## src/rtl/decoder_pkg.sv

```systemverilog
// -----------------------------------------------------------------------------
// decoder_pkg
//   Shared types and constants for the decoder/UART blocks.
//   - word                    : 32-bit machine word (prescaler, counters)
//   - UART_OVERSAMPLE_DEFAULT : sample ticks per bit, shared by uart and uart_rx
//   - uart_rx_state_t         : receiver FSM states
//   - maj3                    : 2-of-3 majority vote used by the receiver
// -----------------------------------------------------------------------------
package decoder_pkg;

    typedef logic [31:0] word;

    localparam int UART_OVERSAMPLE_DEFAULT = 16;

    typedef enum logic [2:0] {
        RX_IDLE,
        RX_START,
        RX_DATA,
        RX_STOP,
        RX_WAIT_IDLE
    } uart_rx_state_t;

    function automatic logic maj3(input logic a, input logic b, input logic c);
        return (a & b) | (a & c) | (b & c);
    endfunction

endpackage

```

## src/rtl/uart_baud_tick.sv

```systemverilog
// -----------------------------------------------------------------------------
// uart_baud_tick
//   Prescaled tick generator. While clear is high the counter is held at zero
//   and the prescaler word is captured, so the divide ratio is frozen the
//   moment clear drops. While enabled, tick is high for one clock every
//   prescaler+1 clocks (every clock when prescaler is 0).
//
// Ports:
//   clk_i      in   system clock
//   reset_i    in   synchronous active-low reset
//   clear      in   hold counter at 0 and reload the prescaler
//   enable     in   let the counter run
//   prescaler  in   divide ratio minus one
//   tick       out  one-clock tick (combinational from registered state)
// -----------------------------------------------------------------------------
module uart_baud_tick
    import decoder_pkg::*;
(
    input  logic clk_i,
    input  logic reset_i,
    input  logic clear,
    input  logic enable,
    input  word  prescaler,
    output logic tick
);

    word count_q;
    word prescaler_q;

    always_ff @(posedge clk_i) begin
        if (!reset_i) begin
            count_q     <= '0;
            prescaler_q <= '0;
        end else if (clear) begin
            count_q     <= '0;
            prescaler_q <= prescaler;
        end else if (enable) begin
            if (count_q == prescaler_q) begin
                count_q <= '0;
            end else begin
                count_q <= count_q + 32'd1;
            end
        end
    end

    assign tick = enable && !clear && (count_q == prescaler_q);

endmodule

```

## src/rtl/uart_rx.sv

```systemverilog
// -----------------------------------------------------------------------------
// uart_rx
//   8N1 UART receiver, the receive side of the uart transmitter. Shares the
//   transmitter's prescaler word: one sample tick every prescaler+1 clocks,
//   OVERSAMPLE ticks per bit. Each good frame produces a one-clock valid_o
//   strobe with the byte on data_o, suitable as a fifo write strobe. There is
//   no backpressure.
//
//   Optional build macro: UART_RX_MAJORITY_EN
//     defined   : every sample (start, data, stop) is the 2-of-3 majority of
//                 rx_s at ticks OVERSAMPLE/2-1, OVERSAMPLE/2, OVERSAMPLE/2+1
//                 (one extra tick of latency)
//     undefined : single sample at tick OVERSAMPLE/2
//
// Parameters:
//   OVERSAMPLE  sample ticks per bit (even, >= 4)
//   DATA_BITS   data bits per frame, LSB first
//
// Ports:
//   clk_i        in   system clock
//   reset_i      in   synchronous active-low reset
//   prescaler    in   tick every prescaler+1 clocks (latched at frame start)
//   rx           in   serial line, idle high, asynchronous
//   data_o       out  last good byte, held until the next good frame
//   valid_o      out  one-clock pulse per good frame
//   frame_err_o  out  one-clock pulse when the stop bit samples 0
//   busy_o       out  high whenever the FSM is not idle
// -----------------------------------------------------------------------------
module uart_rx
    import decoder_pkg::*;
#(
    parameter int OVERSAMPLE = UART_OVERSAMPLE_DEFAULT,
    parameter int DATA_BITS  = 8
) (
    input  logic                 clk_i,
    input  logic                 reset_i,
    input  word                  prescaler,
    input  logic                 rx,
    output logic [DATA_BITS-1:0] data_o,
    output logic                 valid_o,
    output logic                 frame_err_o,
    output logic                 busy_o
);

    localparam int CNT_W = $clog2(OVERSAMPLE);
    localparam int BIT_W = (DATA_BITS > 1) ? $clog2(DATA_BITS) : 1;

`ifdef UART_RX_MAJORITY_EN
    localparam int MAJ_DELAY = 1;
`else
    localparam int MAJ_DELAY = 0;
`endif

    // Tick index (counted from 0) at which each bit is decided. The start
    // bit is decided mid-bit; every later bit exactly one bit period on.
    localparam logic [CNT_W-1:0] START_LAST = CNT_W'(OVERSAMPLE / 2 - 1 + MAJ_DELAY);
    localparam logic [CNT_W-1:0] BIT_LAST   = CNT_W'(OVERSAMPLE - 1);
    localparam logic [BIT_W-1:0] LAST_BIT   = BIT_W'(DATA_BITS - 1);

    uart_rx_state_t         state_q;
    logic [CNT_W-1:0]       cnt_q;
    logic [BIT_W-1:0]       bit_q;
    logic [DATA_BITS-1:0]   shift_q;
    logic [1:0]             sync_q;
    logic                   rx_s;
    logic                   tick;
    logic                   sample_bit;

    // Two-flop synchroniser; resets to the idle (high) line level.
    always_ff @(posedge clk_i) begin
        if (!reset_i) begin
            sync_q <= 2'b11;
        end else begin
            sync_q <= {sync_q[0], rx};
        end
    end

    assign rx_s = sync_q[1];

    // Counter is held clear in IDLE, which also keeps reloading the
    // prescaler; the value present on the IDLE->START edge is the one used.
    uart_baud_tick u_tick (
        .clk_i     (clk_i),
        .reset_i   (reset_i),
        .clear     (state_q == RX_IDLE),
        .enable    (state_q != RX_IDLE),
        .prescaler (prescaler),
        .tick      (tick)
    );

`ifdef UART_RX_MAJORITY_EN
    logic             m0_q;
    logic             m1_q;
    logic [CNT_W-1:0] decide_pt;

    assign decide_pt = (state_q == RX_START) ? START_LAST : BIT_LAST;

    // Capture the two ticks before the decision tick; the third vote is the
    // live rx_s on the decision tick itself.
    always_ff @(posedge clk_i) begin
        if (!reset_i) begin
            m0_q <= 1'b1;
            m1_q <= 1'b1;
        end else if (tick) begin
            if (cnt_q == decide_pt - CNT_W'(2)) begin
                m0_q <= rx_s;
            end
            if (cnt_q == decide_pt - CNT_W'(1)) begin
                m1_q <= rx_s;
            end
        end
    end

    assign sample_bit = maj3(m0_q, m1_q, rx_s);
`else
    assign sample_bit = rx_s;
`endif

    // Receiver FSM with registered outputs. cnt_q counts ticks within the
    // current bit; at tick k it holds k-1.
    always_ff @(posedge clk_i) begin
        if (!reset_i) begin
            state_q     <= RX_IDLE;
            cnt_q       <= '0;
            bit_q       <= '0;
            shift_q     <= '0;
            data_o      <= '0;
            valid_o     <= 1'b0;
            frame_err_o <= 1'b0;
            busy_o      <= 1'b0;
        end else begin
            valid_o     <= 1'b0;
            frame_err_o <= 1'b0;

            case (state_q)
                RX_IDLE: begin
                    cnt_q <= '0;
                    bit_q <= '0;
                    if (!rx_s) begin
                        state_q <= RX_START;
                        busy_o  <= 1'b1;
                    end
                end

                RX_START: begin
                    if (tick) begin
                        if (cnt_q == START_LAST) begin
                            cnt_q <= '0;
                            if (!sample_bit) begin
                                state_q <= RX_DATA;
                            end else begin
                                // Line was high again mid start bit: glitch.
                                state_q <= RX_IDLE;
                                busy_o  <= 1'b0;
                            end
                        end else begin
                            cnt_q <= cnt_q + CNT_W'(1);
                        end
                    end
                end

                RX_DATA: begin
                    if (tick) begin
                        if (cnt_q == BIT_LAST) begin
                            cnt_q   <= '0;
                            shift_q <= {sample_bit, shift_q[DATA_BITS-1:1]};
                            if (bit_q == LAST_BIT) begin
                                state_q <= RX_STOP;
                            end else begin
                                bit_q <= bit_q + BIT_W'(1);
                            end
                        end else begin
                            cnt_q <= cnt_q + CNT_W'(1);
                        end
                    end
                end

                RX_STOP: begin
                    if (tick) begin
                        if (cnt_q == BIT_LAST) begin
                            cnt_q <= '0;
                            if (sample_bit) begin
                                data_o  <= shift_q;
                                valid_o <= 1'b1;
                                state_q <= RX_IDLE;
                                busy_o  <= 1'b0;
                            end else begin
                                frame_err_o <= 1'b1;
                                state_q     <= RX_WAIT_IDLE;
                            end
                        end else begin
                            cnt_q <= cnt_q + CNT_W'(1);
                        end
                    end
                end

                RX_WAIT_IDLE: begin
                    // Break or stuck-low line: wait for the line to recover
                    // so the low level is not taken as a new start bit.
                    if (rx_s) begin
                        state_q <= RX_IDLE;
                        busy_o  <= 1'b0;
                    end
                end

                default: begin
                    state_q <= RX_IDLE;
                    busy_o  <= 1'b0;
                end
            endcase
        end
    end

endmodule

```

## config.mk

```make
export PLATFORM = ihp-sg13g2
export DESIGN_NAME = uart_rx
export DESIGN_NICKNAME = d
export VERILOG_FILES = /design/src/rtl/decoder_pkg.sv /design/src/rtl/uart_baud_tick.sv /design/src/rtl/uart_rx.sv
export SDC_FILE = /design/constraint.sdc
export NUM_CORES = 1
export LEC_CHECK = 0
export BUFFER_PORTS_ARGS = -buffer_cell sg13g2_buf_2
export CAP_MARGIN = 20
export CORE_MARGIN = 22
export CORE_UTILIZATION = 50
export DETAILED_ROUTE_END_ITERATION = 8
export PLACE_DENSITY = 0.71
export SLEW_MARGIN = 20
export SYNTH_ARGS = -nofsm -noshare
export SYNTH_HDL_FRONTEND = slang
export SYNTH_SLANG_ARGS = --single-unit
export TNS_END_PERCENT = 20
```

## constraint.sdc

```tcl
create_clock -name clk_i -period 1.95 [get_ports clk_i]
set_clock_uncertainty 0.1 [all_clocks]
set_input_delay 0.39 -clock clk_i [delete_from_list [all_inputs] [get_ports clk_i]]
set_output_delay 0.39 -clock clk_i [all_outputs]
set_load 0.05 [all_outputs]
```

==> results of run 1 <==
layer usage:
| metal | routed length [um] | track usage [%] |
|---|---|---|
| Metal2 | 7750 | 16.1 |
| Metal3 | 6550 | 10.7 |
| Metal4 | 122 | 0 |
| Metal5 | 0 | 0 |
kinds of logic after synthesis:
kind of cell	Yosys count	share of synthesized area, %
DFF	95	52.7
muxes	1	0.206
buffers and inverters	57	5.00
other	1	0.0823
and+or+nand+nor	227	22.8
xor gates and xnor gates	66	10.9
AOI/OAI and AO/OA	74	8.33
layout make-up:
class | count | area, um2
clock buffers | 17 | 392
repair buffers | 90 | 738
clock inverters | 1 | 5.44
inverters | 22 | 120
tie cells | 95 | 689
fillers | 938 | 6710
flip-flops and latches | 95 | 4650
multi-input cells | 368 | 3720
worst max path at each step:
stage / depth (start not counted) / from / endpoint / slack [ns]
finish: 8 / u_tick.count_q[20]$_SDFFE_PP0P_ / shift_q[0]$_SDFFE_PN0P_ / 0.12
global route: 8 / u_tick.count_q[20]$_SDFFE_PP0P_ / u_tick.count_q[10]$_SDFFE_PP0P_ / 0.0005
CTS: 8 / u_tick.count_q[20]$_SDFFE_PP0P_ / u_tick.count_q[9]$_SDFFE_PP0P_ / 0.09
detailed placement: 8 / u_tick.count_q[20]$_SDFFE_PP0P_ / u_tick.count_q[9]$_SDFFE_PP0P_ / 0.11
global placement: 8 / u_tick.count_q[20]$_SDFFE_PP0P_ / u_tick.count_q[10]$_SDFFE_PP0P_ / 0.15
floorplan: 8 / u_tick.count_q[4]$_SDFFE_PP0P_ / data_o[6]$_SDFFE_PN0P_ / 0.49
worst register-to-register path, stage by stage, from the launching register on:
cell and delay, ns:
dfrbpq_1 0.23, xor2_1 0.13, nor4_1 0.20, nand4_1 0.33
nor3_2 0.16, buf_1 0.18, buf_1 0.19, a21o_1 0.14
a21oi_1 0.07
cells in the final DEF (no fill, tap or decap):
master,instances
tiehi,95
xnor2_1,18
nand2_1,60
nor2_1,44
buf_1,43
nand2_2,1
nand2b_1,44
a221oi_1,2
nor3_2,1
a22oi_1,4
and3_1,4
nand3_1,26
and4_1,4
and2_1,6
a21oi_2,1
xor2_1,48
or4_1,1
nor4_1,8
o21ai_1,4
nor4_2,4
dfrbpq_1,95
nor2b_1,1
buf_4,1
a21oi_1,52
or2_1,1
and4_2,1
nor3_1,12
buf_2,47
buf_8,16
a21o_1,11
inv_1,23
nand4_1,9
mux2_1,1
power by group:
| group | total (W) | internal (W) | switching [W] |
|---|---|---|---|
| sequential | 0.00270 | 0.00268 | 0.0000242 |
| clock | 0.00109 | 0.000620 | 0.000469 |
| combinational | 0.000171 | 0.0000729 | 0.0000976 |
registers in the layout, indices dropped and copies added (netlist names):
signal,count
u_tick.count_q,32
u_tick.prescaler_q,32
data_o,8
shift_q,8
cnt_q,4
bit_q,3
state_q,3
sync_q,2
busy_o,1
frame_err_o,1
valid_o,1
through the flow:
| step | cell area [um2] | setup slack, ns |
|---|---|---|
| floorplan | 9510 | 0.487 |
| global placement | 9920 | 0.154 |
| detailed placement | 9920 | 0.109 |
| finish | 10300 | 0.118 |
| CTS | 10300 | 0.0938 |
| global route | 10300 | 0.000519 |
==> key figures, run 1 <==
Detailed routing
  – DRC: 0
  – Wire per inst: around 21 um
  – Via count: approximately 3600
  – Initial detailed-routing violation count: around 120
  – Antenna-violating nets left: 0
  – Vias per cell: between 5 and 6
  – Drt total wl: roughly 14000 um
  – DR pass1 iterations: 4

Worst setup path
  – Critical R2R Capture: shift_q[0]$_SDFFE_PN0P_
  – Worst setup SP type: register
  – R2R setup slack: between 0.1 and 0.15 ns
  – CP Class: reg2reg
  – Largest delay share family, worst path: simple AND/OR/NAND/NOR gates
  – Buf+Inv Stages, Crit Path: 2
  – Worst Setup End Kind: register
  – Worst r2r src: u_tick.count_q[20]$_SDFFE_PP0P_
  – Worst EP required: 2.07 ns
  – Data arrival, critical path: 1.95 ns
  – Critical path's slowest cell: nand4_1
  – Worst-path maximum fanout: 8
  – Register-to-Register Path Depth: 8
  – Most used cell, CP: buf_1
  – Worst-path cell chain: xor2_1 > nor4_1 > nand4_1 > nor3_2 > buf_1 > buf_1 > a21o_1 > a21oi_1
  – CP max stage delay: ~0.33 ns

Synth
  – Post-synth cell types: 33
  – Synthesized area: between 8000 and 9000 um2
  – Syn avg cell area: ~17 um2
  – Largest area contributor in the netlist: dfrbpq_1
  – Count leader, synth: dfrbpq_1
  – Yosys top cell area share: about 53%
  – Yosys Warn Count: 1
  – FF+latch count, synth: between 90 and 100
  – Synth Instances: ~520
  – Register area share after synthesis: 52.7%
  – Post-synth top cells: 95 x dfrbpq_1, 60 x nand2_1, 52 x a21oi_1
  – Main synth FF type: dfrbpq_1
  – Top post-synthesis cells by area: dfrbpq_1 53%, xor2_1 7.9%, a21oi_1 5.3%

Clock tree
  – Clock slew at reported path FFs: 0.04 ns
  – TritonCTS clock tree: done
  – Hold_buf cts: 0
  – Clock latency on the worst-skew pair: 0.34 ns
  – Resized Gates After CTS: 0
  – CTS buffer count: 17
  – Sink Count: between 90 and 100
  – H-tree depth: 4
  – Post-CTS Setup Bufs: 0
  – Clock tree root driver cell: buf_4
  – Max Root-Sink Buffers: 2

Floorplan
  – # Taps: 0
  – Num rows: 34
  – Boundary Pins: 46
  – Die W: 177 um
  – Initial Utilization: 51.8%
  – Die area: approximately 31000 um2
  – CORE AREA: ~17000 um2
  – Die Y: about 180 um

Timing
  – Setup TNS Final: 0 ns
  – Max-fanout violation count: 1
  – Final worst-path cycle share: a little over nine tenths
  – Slew margin rel.: a little under nine tenths
  – Final hold violations: 0
  – Setup violators final: 0
  – Min cycle time layout: about 1.8 ns
  – RSZ-0062 raised after global routing: false
  – Worst hold margin: ~0.11 ns
  – Slew Viols, Final: 0
  – Worst Tran Pin Value: 0.368 ns
  – Max Clk Rate: 546 MHz

Placement
  – GP Congestion: roughly 0.50
  – Port buffer count: 45
  – DP HPWL: 11300 um
  – Placed insts: between 600 and 700

Cells and area
  – Layout area overhead: 17.0%
  – Final core occ: approximately 61%
  – Share of post-route cells with drive strength above 1: around a tenth
  – Diode count: 0
  – Non-Filler Instances: between 600 and 700
  – Fin nets: ~720

Power
  – Leak pwr: 456 nW
  – PD cells: 384 nW/um2
  – PnR Total Power: approximately 0.0040 W
  – VDD IR max: around 5.3 mV

Global routing
  – First-pass GRT wire length: 23400 um
  – GRT Overall Usage: approximately 6.5%
  – Pin count of the biggest net entering global routing: 17
  – Vias in the first global route: between 3000 and 4000
  – Initial antenna violation count: 0
  – Grt ovf: 0

Hold path
  – Worst min-delay path category: in2reg
  – Worst hold path depth: 2
  – Worst Hold End: sync_q[1]$_SDFF_PN1_
  – HP Start: reset_i

Run status
  – Status: finished, violations left
  – Failing checks: fanout limit

Flow run
  – Max_cap viols: 0
(Power assumes the default switching activity.)
==> run 2, diff against run 1 <==
--- a/config.mk
+++ b/config.mk
@@ -11,6 +11,7 @@
 export CORE_UTILIZATION = 50
 export DETAILED_ROUTE_END_ITERATION = 8
 export PLACE_DENSITY = 0.71
+export SETUP_SLACK_MARGIN = 0.05
 export SLEW_MARGIN = 20
 export SYNTH_ARGS = -nofsm -noshare
 export SYNTH_HDL_FRONTEND = slang
==> constraint.sdc (replaced) <==
create_clock -name clk_i -period 1.95 [get_ports clk_i]
set_clock_uncertainty 0.1 [all_clocks]
set_input_delay 0.39 -clock clk_i [delete_from_list [all_inputs] [get_ports clk_i]]
set_output_delay 0.39 -clock clk_i [all_outputs]
set_load 0.1 [all_outputs]
==> key figures, run 2 (same netlist as run 1, synthesis figures left out) <==
Global routing
  – Pin count of the biggest net entering global routing: 17 (unchanged)
  – First-pass GRT wire length: 23400 um (unchanged)
  – Grt ovf: 0 (unchanged)
  – Vias in the first global route: 3710 (unchanged)
  – Initial antenna violation count: 0 (unchanged)
  – GRT Overall Usage: 6.53% (unchanged)

Clock tree
  – Sink Count: 95 (unchanged)
  – Clock slew at reported path FFs: 0.04 ns (about the same)
  – Hold_buf cts: 0 (unchanged)
  – Clock tree root driver cell: buf_4 (unchanged)
  – TritonCTS clock tree: done (unchanged)
  – H-tree depth: 4 (unchanged)
  – CTS buffer count: 17 (unchanged)
  – Clock latency on the worst-skew pair: 0.34 ns (about the same)
  – Max Root-Sink Buffers: 2 (unchanged)

Detailed routing
  – DRC: 0 (unchanged)
  – Routed Metal4 length: 164 um (was 122 um)
  – Drt total wl: 14400 um (about the same)
  – Vias per cell: 5.33 (was 5.30)
  – Antenna-violating nets left: 0 (unchanged)
  – DR pass1 iterations: 4 (unchanged)
  – Metal2 wire length: 7690 um (was 7750 um)
  – Initial detailed-routing violation count: 114 (was 121)
  – Wire per inst: 20.9 um (was 21.0 um)
  – Via count: 3674 (was 3646)
  – WL Metal3: 6550 um (about the same)

Floorplan
  – Num rows: 34 (unchanged)
  – CORE AREA: 17000 um2 (unchanged)
  – Initial Utilization: 51.8% (unchanged)
  – Boundary Pins: 46 (unchanged)
  – # Taps: 0 (unchanged)
  – Die W: 177 um (unchanged)
  – Die area: 31300 um2 (unchanged)
  – Die Y: 177 um (unchanged)

Cells and area
  – Non-Filler Instances: 689 (was 688)
  – Layout area overhead: 17.3% (was 17.0%)
  – Fillers: 935 (was 938)
  – Fin nets: 725 (was 724)
  – Commonest cells after routing, fill and taps aside: 95 x dfrbpq_1, 95 x tiehi, 60 x nand2_1 (unchanged)
  – Diode count: 0 (unchanged)
  – Share of post-route cells with drive strength above 1: 10.7% (was 10.5%)
  – Biggest regs: u_tick.count_q (32), u_tick.prescaler_q (32) (unchanged)

Timing
  – Setup violators final: 0 (unchanged)
  – Worst Tran Pin Value: 0.373 ns (was 0.368 ns)
  – Min cycle time layout: 1.76 ns (was 1.83 ns)
  – RSZ-0062 raised after global routing: false (unchanged)
  – Setup TNS Final: 0 ns (unchanged)
  – Slew margin rel.: 85.1% (was 85.3%)
  – Final worst-path cycle share: 90.1% (was 94.0%)
  – Max Clk Rate: 569 MHz (was 546 MHz)
  – Final worst setup slack: 0.193 ns (was 0.118 ns)
  – Slew Viols, Final: 0 (unchanged)
  – Final hold violations: 0 (unchanged)
  – Max-fanout violation count: 1 (unchanged)

Hold path
  – Worst min-delay path category: in2reg (unchanged)

Worst setup path
  – Worst EP required: 2.07 ns (about the same)
  – Worst Setup End Kind: register (unchanged)
  – Worst setup SP type: register (unchanged)
  – Register-to-Register Path Depth: 8 (unchanged)
  – R2R setup slack: 0.19 ns (was 0.12 ns)
  – CP startpoint: u_tick.count_q[18]$_SDFFE_PP0P_ (was u_tick.count_q[20]$_SDFFE_PP0P_)
  – CP Class: reg2reg (unchanged)
  – Worst r2r src: u_tick.count_q[18]$_SDFFE_PP0P_ (was u_tick.count_q[20]$_SDFFE_PP0P_)
  – CP endpoint: shift_q[0]$_SDFFE_PN0P_ (unchanged)
  – Critical R2R Capture: shift_q[0]$_SDFFE_PN0P_ (unchanged)
  – Data arrival, critical path: 1.88 ns (was 1.95 ns)
  – Worst-path maximum fanout: 8 (unchanged)

Placement
  – Port buffer count: 45 (unchanged)
  – Placed insts: 670 (unchanged)
  – GP Congestion: 0.497 (unchanged)
  – Pre-CTS WS: 0.109 ns (unchanged)
  – DP HPWL: 11300 um (unchanged)

Power
  – PD cells: 383 nW/um2 (was 384 nW/um2)
  – Leak pwr: 455 nW (was 456 nW)
  – VDD IR max: 5.29 mV (was 5.28 mV)

Flow run
  – Max_cap viols: 0 (unchanged)

Run status
  – Failing checks: fanout limit (unchanged)
  – Status: finished, violations left (unchanged)
-- run 2: changes by cell type in the layout (fill, tap and decap cells not counted), sizes merged --
cell / before / now
buf: 107 / 108
-- run 2: power by group --
| group | total, W | internal, W | switching, W |
|---|---|---|---|
| combinational | 0.000174 | 0.0000738 | 0.0000999 |
| sequential | 0.00270 | 0.00268 | 0.0000242 |
| clock | 0.00109 | 0.000620 | 0.000468 |
| total | 0.00397 | 0.00337 | 0.000592 |
-- run 2: timing repair --
| action | in CTS | in global routing |
|---|---|---|
| resized for setup | 0 | 1 |
| setup buffers | 0 | 1 |
| endpoints found under the setup margin | 0 | 27 |
| endpoints found under the hold margin | 0 | 0 |
-- run 2: area by class of cell --
type / instances / area (um2) / area share, %
multi-input combinational: 368 / 3730 / 36.1
tie: 95 / 689 / 6.66
inverter: 22 / 120 / 1.16
timing repair buffer: 91 / 753 / 7.28
sequential: 95 / 4650 / 45.0
clock inverter: 1 / 5.44 / 0.0526
clock buffer: 17 / 392 / 3.79
-- run 2: worst min path at each step --
| stage | start | endpoint | slack [ns] | depth (start not counted) |
|---|---|---|---|---|
| floorplan | sync_q[0]$_SDFF_PN1_ | sync_q[1]$_SDFF_PN1_ | 0.15 | 1 |
| global placement | sync_q[0]$_SDFF_PN1_ | sync_q[1]$_SDFF_PN1_ | 0.16 | 1 |
| detailed placement | sync_q[0]$_SDFF_PN1_ | sync_q[1]$_SDFF_PN1_ | 0.17 | 1 |
| CTS | reset_i | sync_q[1]$_SDFF_PN1_ | 0.1 | 2 |
| global route | prescaler[26] | u_tick.prescaler_q[26]$_SDFFE_PN0P_ | 0.08 | 3 |
| finish | reset_i | sync_q[1]$_SDFF_PN1_ | 0.11 | 2 |
-- run 2: through the flow --
stage	utilization, %	area (um2)	hold slack, ns	total power, W
CTS	60.6	10300	0.0954	0.00401
finish	60.8	10300	0.113	0.00397
global route	60.8	10300	0.0795	0.00410
global placement	58.3	9920	0.162	0.00290
detailed placement	58.3	9920	0.166	0.00290
floorplan	-	9510	0.153	0.00284
-- run 2: layer usage --
layer / part of all wire, % / global-route usage (%) / up-vias
Metal4: 1.1 / 0 / 0
Metal3: 45 / 10.7 / 36
Metal2: 53 / 16.1 / 1601
Metal5: 0 / 0 / -
Metal1: - / - / 2037
-- run 2: worst max-delay path, cell delays in order, from the launching register on --
cell	delay, ns
dfrbpq_1	0.22
xor2_1	0.12
nor4_2	0.22
nand4_1	0.27
nor3_2	0.13
buf_1	0.18
buf_1	0.19
a21o_1	0.14
a21oi_1	0.07
==> run 3, diff against run 2 <==
--- a/config.mk
+++ b/config.mk
@@ -5,6 +5,7 @@
 export SDC_FILE = /design/constraint.sdc
 export NUM_CORES = 1
 export LEC_CHECK = 0
+export ABC_AREA = 1
 export BUFFER_PORTS_ARGS = -buffer_cell sg13g2_buf_2
 export CAP_MARGIN = 20
 export CORE_MARGIN = 22
==> key figures, run 3 <==
Run status
  – Status: finished, violations left (unchanged)
  – Failing checks: fanout limit, setup timing (was fanout limit)

Synth
  – Largest area contributor in the netlist: dfrbpq_1 (unchanged)
  – Register area share after synthesis: 57.1% (was 52.7%)
  – Main synth FF type: dfrbpq_1 (unchanged)
  – Synthesized area: 8150 um2 (was 8820 um2)
  – Yosys Warn Count: 1 (unchanged)
  – Synth Instances: 508 (was 521)
  – FF+latch count, synth: 95 (unchanged)
  – Post-synth cell types: 25 (was 33)
  – Post-synth top cells: 95 x dfrbpq_1, 89 x inv_1, 62 x a21oi_1, 62 x o21ai_1, 46 x nor2_1 (was 95 x dfrbpq_1, 60 x nand2_1, 52 x a21oi_1)
  – Yosys top cell area share: 57.1% (was 52.7%)
  – Syn avg cell area: 16.0 um2 (was 16.9 um2)
  – Top post-synthesis cells by area: dfrbpq_1 57%, a21oi_1 6.9%, o21ai_1 6.9% (was dfrbpq_1 53%, xor2_1 7.9%, a21oi_1 5.3%)
  – Count leader, synth: dfrbpq_1 (unchanged)

Power
  – PD cells: 531 nW/um2 (was 383 nW/um2)
  – VDD IR max: 6.48 mV (was 5.29 mV)
  – Leak pwr: 397 nW (was 455 nW)
  – PnR Total Power: 0.00549 W (was 0.00397 W)

Timing
  – Worst Tran Pin Value: 0.312 ns (was 0.373 ns)
  – Final worst-path cycle share: 116% (was 90.1%)
  – Max Clk Rate: 442 MHz (was 569 MHz)
  – Slew Viols, Final: 0 (unchanged)
  – Final hold violations: 0 (unchanged)
  – Worst hold margin: 0.113 ns (about the same)
  – Setup TNS Final: -2.01 ns (was 0 ns)
  – Setup violators final: 10 (was 0)
  – RSZ-0062 raised after global routing: true (was false)
  – Max-fanout violation count: 1 (unchanged)
  – Final worst setup slack: -0.315 ns (was 0.193 ns)
  – Min cycle time layout: 2.27 ns (was 1.76 ns)
  – Slew margin rel.: 87.5% (was 85.1%)

Cells and area
  – Fin nets: 759 (was 725)
  – Most common cell after layout, fill and taps aside: tiehi
  – Diode count: 0 (unchanged)
  – Biggest regs: u_tick.count_q (32), u_tick.prescaler_q (32) (unchanged)
  – Commonest cells after routing, fill and taps aside: 95 x tiehi, 92 x dfrbpq_1, 85 x inv_1 (was 95 x dfrbpq_1, 95 x tiehi, 60 x nand2_1)
  – Fillers: 793 (was 935)
  – Layout area overhead: 26.8% (was 17.3%)
  – Final core occ: 65.1% (was 60.8%)
  – Share of post-route cells with drive strength above 1: 16.0% (was 10.7%)

Clock tree
  – Clock tree root driver cell: buf_4 (unchanged)
  – TritonCTS clock tree: done (unchanged)
  – Max Root-Sink Buffers: 2 (unchanged)
  – Hold_buf cts: 0 (unchanged)
  – CTS buffer count: 17 (unchanged)
  – Clock slew at reported path FFs: 0.04 ns (about the same)
  – Clock latency on the worst-skew pair: 0.34 ns (about the same)
  – H-tree depth: 4 (unchanged)
  – Sink Count: 95 (unchanged)

Detailed routing
  – Via count: 3819 (was 3674)
  – Vias per cell: 5.18 (was 5.33)
  – DRC: 0 (unchanged)
  – DR pass1 iterations: 4 (unchanged)
  – Drt total wl: 15000 um (was 14400 um)
  – Initial detailed-routing violation count: 169 (was 114)
  – Antenna-violating nets left: 0 (unchanged)
  – Wire per inst: 20.3 um (was 20.9 um)

Floorplan
  – Die W: 172 um (was 177 um)
  – Die area: 29500 um2 (was 31300 um2)
  – Num rows: 33 (was 34)
  – Initial Utilization: 51.4% (was 51.8%)
  – # Taps: 0 (unchanged)
  – CORE AREA: 15900 um2 (was 17000 um2)
  – Die Y: 172 um (was 177 um)
  – Boundary Pins: 46 (unchanged)

Hold path
  – Worst min-delay path category: in2reg (unchanged)
  – Worst Hold End: sync_q[0]$_SDFF_PN1_ (was sync_q[1]$_SDFF_PN1_)
  – HP Start: rx (was reset_i)
  – Worst hold path depth: 2 (unchanged)

Global routing
  – Initial antenna violation count: 0 (unchanged)
  – GRT Overall Usage: 7.27% (was 6.53%)
  – Vias in the first global route: 3880 (was 3710)
  – Metal4 usage: 0.237% (was 0%)
  – First-pass GRT wire length: 24000 um (was 23400 um)
  – Metal3 usage: 10.3% (was 10.7%)
  – Grt ovf: 0 (unchanged)
  – Metal2 usage: 19.7% (was 16.1%)
  – Pin count of the biggest net entering global routing: 17 (unchanged)
  – GR peak layer: Metal2 (unchanged)

Worst setup path
  – Worst EP required: 2.06 ns (was 2.07 ns)
  – Data arrival, critical path: 2.38 ns (was 1.88 ns)
  – Register-to-Register Path Depth: 18 (was 8)
  – Worst setup SP type: register (unchanged)
  – R2R setup slack: -0.32 ns (was 0.19 ns)
  – Critical R2R Capture: u_tick.count_q[28]$_SDFFE_PP0P_ (was shift_q[0]$_SDFFE_PN0P_)
  – Worst r2r src: u_tick.count_q[1]$_SDFFE_PP0P_ (was u_tick.count_q[18]$_SDFFE_PP0P_)
  – CP Class: reg2reg (unchanged)
  – Worst-path maximum fanout: 3 (was 8)
  – Worst Setup End Kind: register (unchanged)

Placement
  – Pre-CTS WS: -0.250 ns (was 0.109 ns)
  – Port buffer count: 45 (unchanged)
  – GP Congestion: 0.496 (was 0.497)
  – DP HPWL: 11400 um (was 11300 um)

Flow run
  – Max_cap viols: 0 (unchanged)
[run 3: layout make-up]
cell class	count	area, um2	area share [%]
Timing Repair Buffer	122	1030	9.99
Clock buffer	31	494	4.78
Multi-Input combinational cell	303	2950	28.5
Clock inverter	1	5.44	0.0527
Tie cell	95	689	6.67
Sequential cell	95	4660	45.1
Inverter	90	508	4.92
[run 3: repair_timing]
item                       CTS  global route
resized for setup           14            26
setup buffers               23            11
setup endpoints to repair   23            50
pin swaps                    1             6
hold endpoints to repair     0             0
[run 3: logic make-up (layout without fill, tap and decap cells)]
kind of cell / count (synthesis) / after routing / share of synthesized area [%]
AO/OA/AOI/OAI: 136 / 136 / 15.4
flip-flops: 95 / 95 / 57.1
buffers and inverters: 109 / 244 / 7.97
other: 1 / 95 / 0.0891
XOR/XNOR: 20 / 20 / 3.56
AND/OR/NAND/NOR: 147 / 147 / 15.9
[run 3: worst max-delay path, stage by stage (launching register included)]
cell and delay [ns]:
dfrbpq_2 0.19, nand2_2 0.06, nor3_2 0.08, nand4_1 0.14, nor3_2 0.12, nand4_1 0.17, nor3_2 0.12, nand4_1 0.14
buf_2 0.12, nor3_2 0.07, nand4_1 0.15, nor3_2 0.11, nand4_1 0.11, buf_2 0.11, buf_2 0.08, buf_8 0.07
nor2b_2 0.06, a21oi_2 0.07, nor3_2 0.09
[run 3: power by group]
part / total (W) / internal (W) / switching, W
combinational: 0.00114 / 0.000381 / 0.000757
sequential: 0.00316 / 0.00303 / 0.000123
clock: 0.00119 / 0.000701 / 0.000492
total: 0.00549 / 0.00412 / 0.00137
[run 3: through the flow]
step / cells / area (um2)
after detailed placement: 683 / 9510
final: 737 / 10300
after global placement: 683 / 9510
after floorplan: 602 / 8840
after CTS: 738 / 10200
after global routing: 737 / 10300
[run 3: per-layer routing]
layer / part of all wire [%] / wire [um]
Metal3: 40 / 6050
Metal2: 55 / 8250
Metal5: 0.12 / 18
Metal4: 4.3 / 640
[run 3: worst max path at each step]
stage,end,depth (start not counted),slack [ns],from
floorplan,u_tick.count_q[31]$_SDFFE_PP0P_,15,-0.52,u_tick.count_q[0]$_SDFFE_PP0P_
global placement,u_tick.count_q[30]$_SDFFE_PP0P_,15,-0.16,u_tick.count_q[1]$_SDFFE_PP0P_
detailed placement,u_tick.count_q[30]$_SDFFE_PP0P_,15,-0.25,u_tick.count_q[1]$_SDFFE_PP0P_
CTS,u_tick.count_q[30]$_SDFFE_PP0P_,15,-0.25,u_tick.count_q[1]$_SDFFE_PP0P_
global route,u_tick.count_q[28]$_SDFFE_PP0P_,18,-0.50,u_tick.count_q[1]$_SDFFE_PP0P_
finish,u_tick.count_q[28]$_SDFFE_PP0P_,18,-0.32,u_tick.count_q[1]$_SDFFE_PP0P_
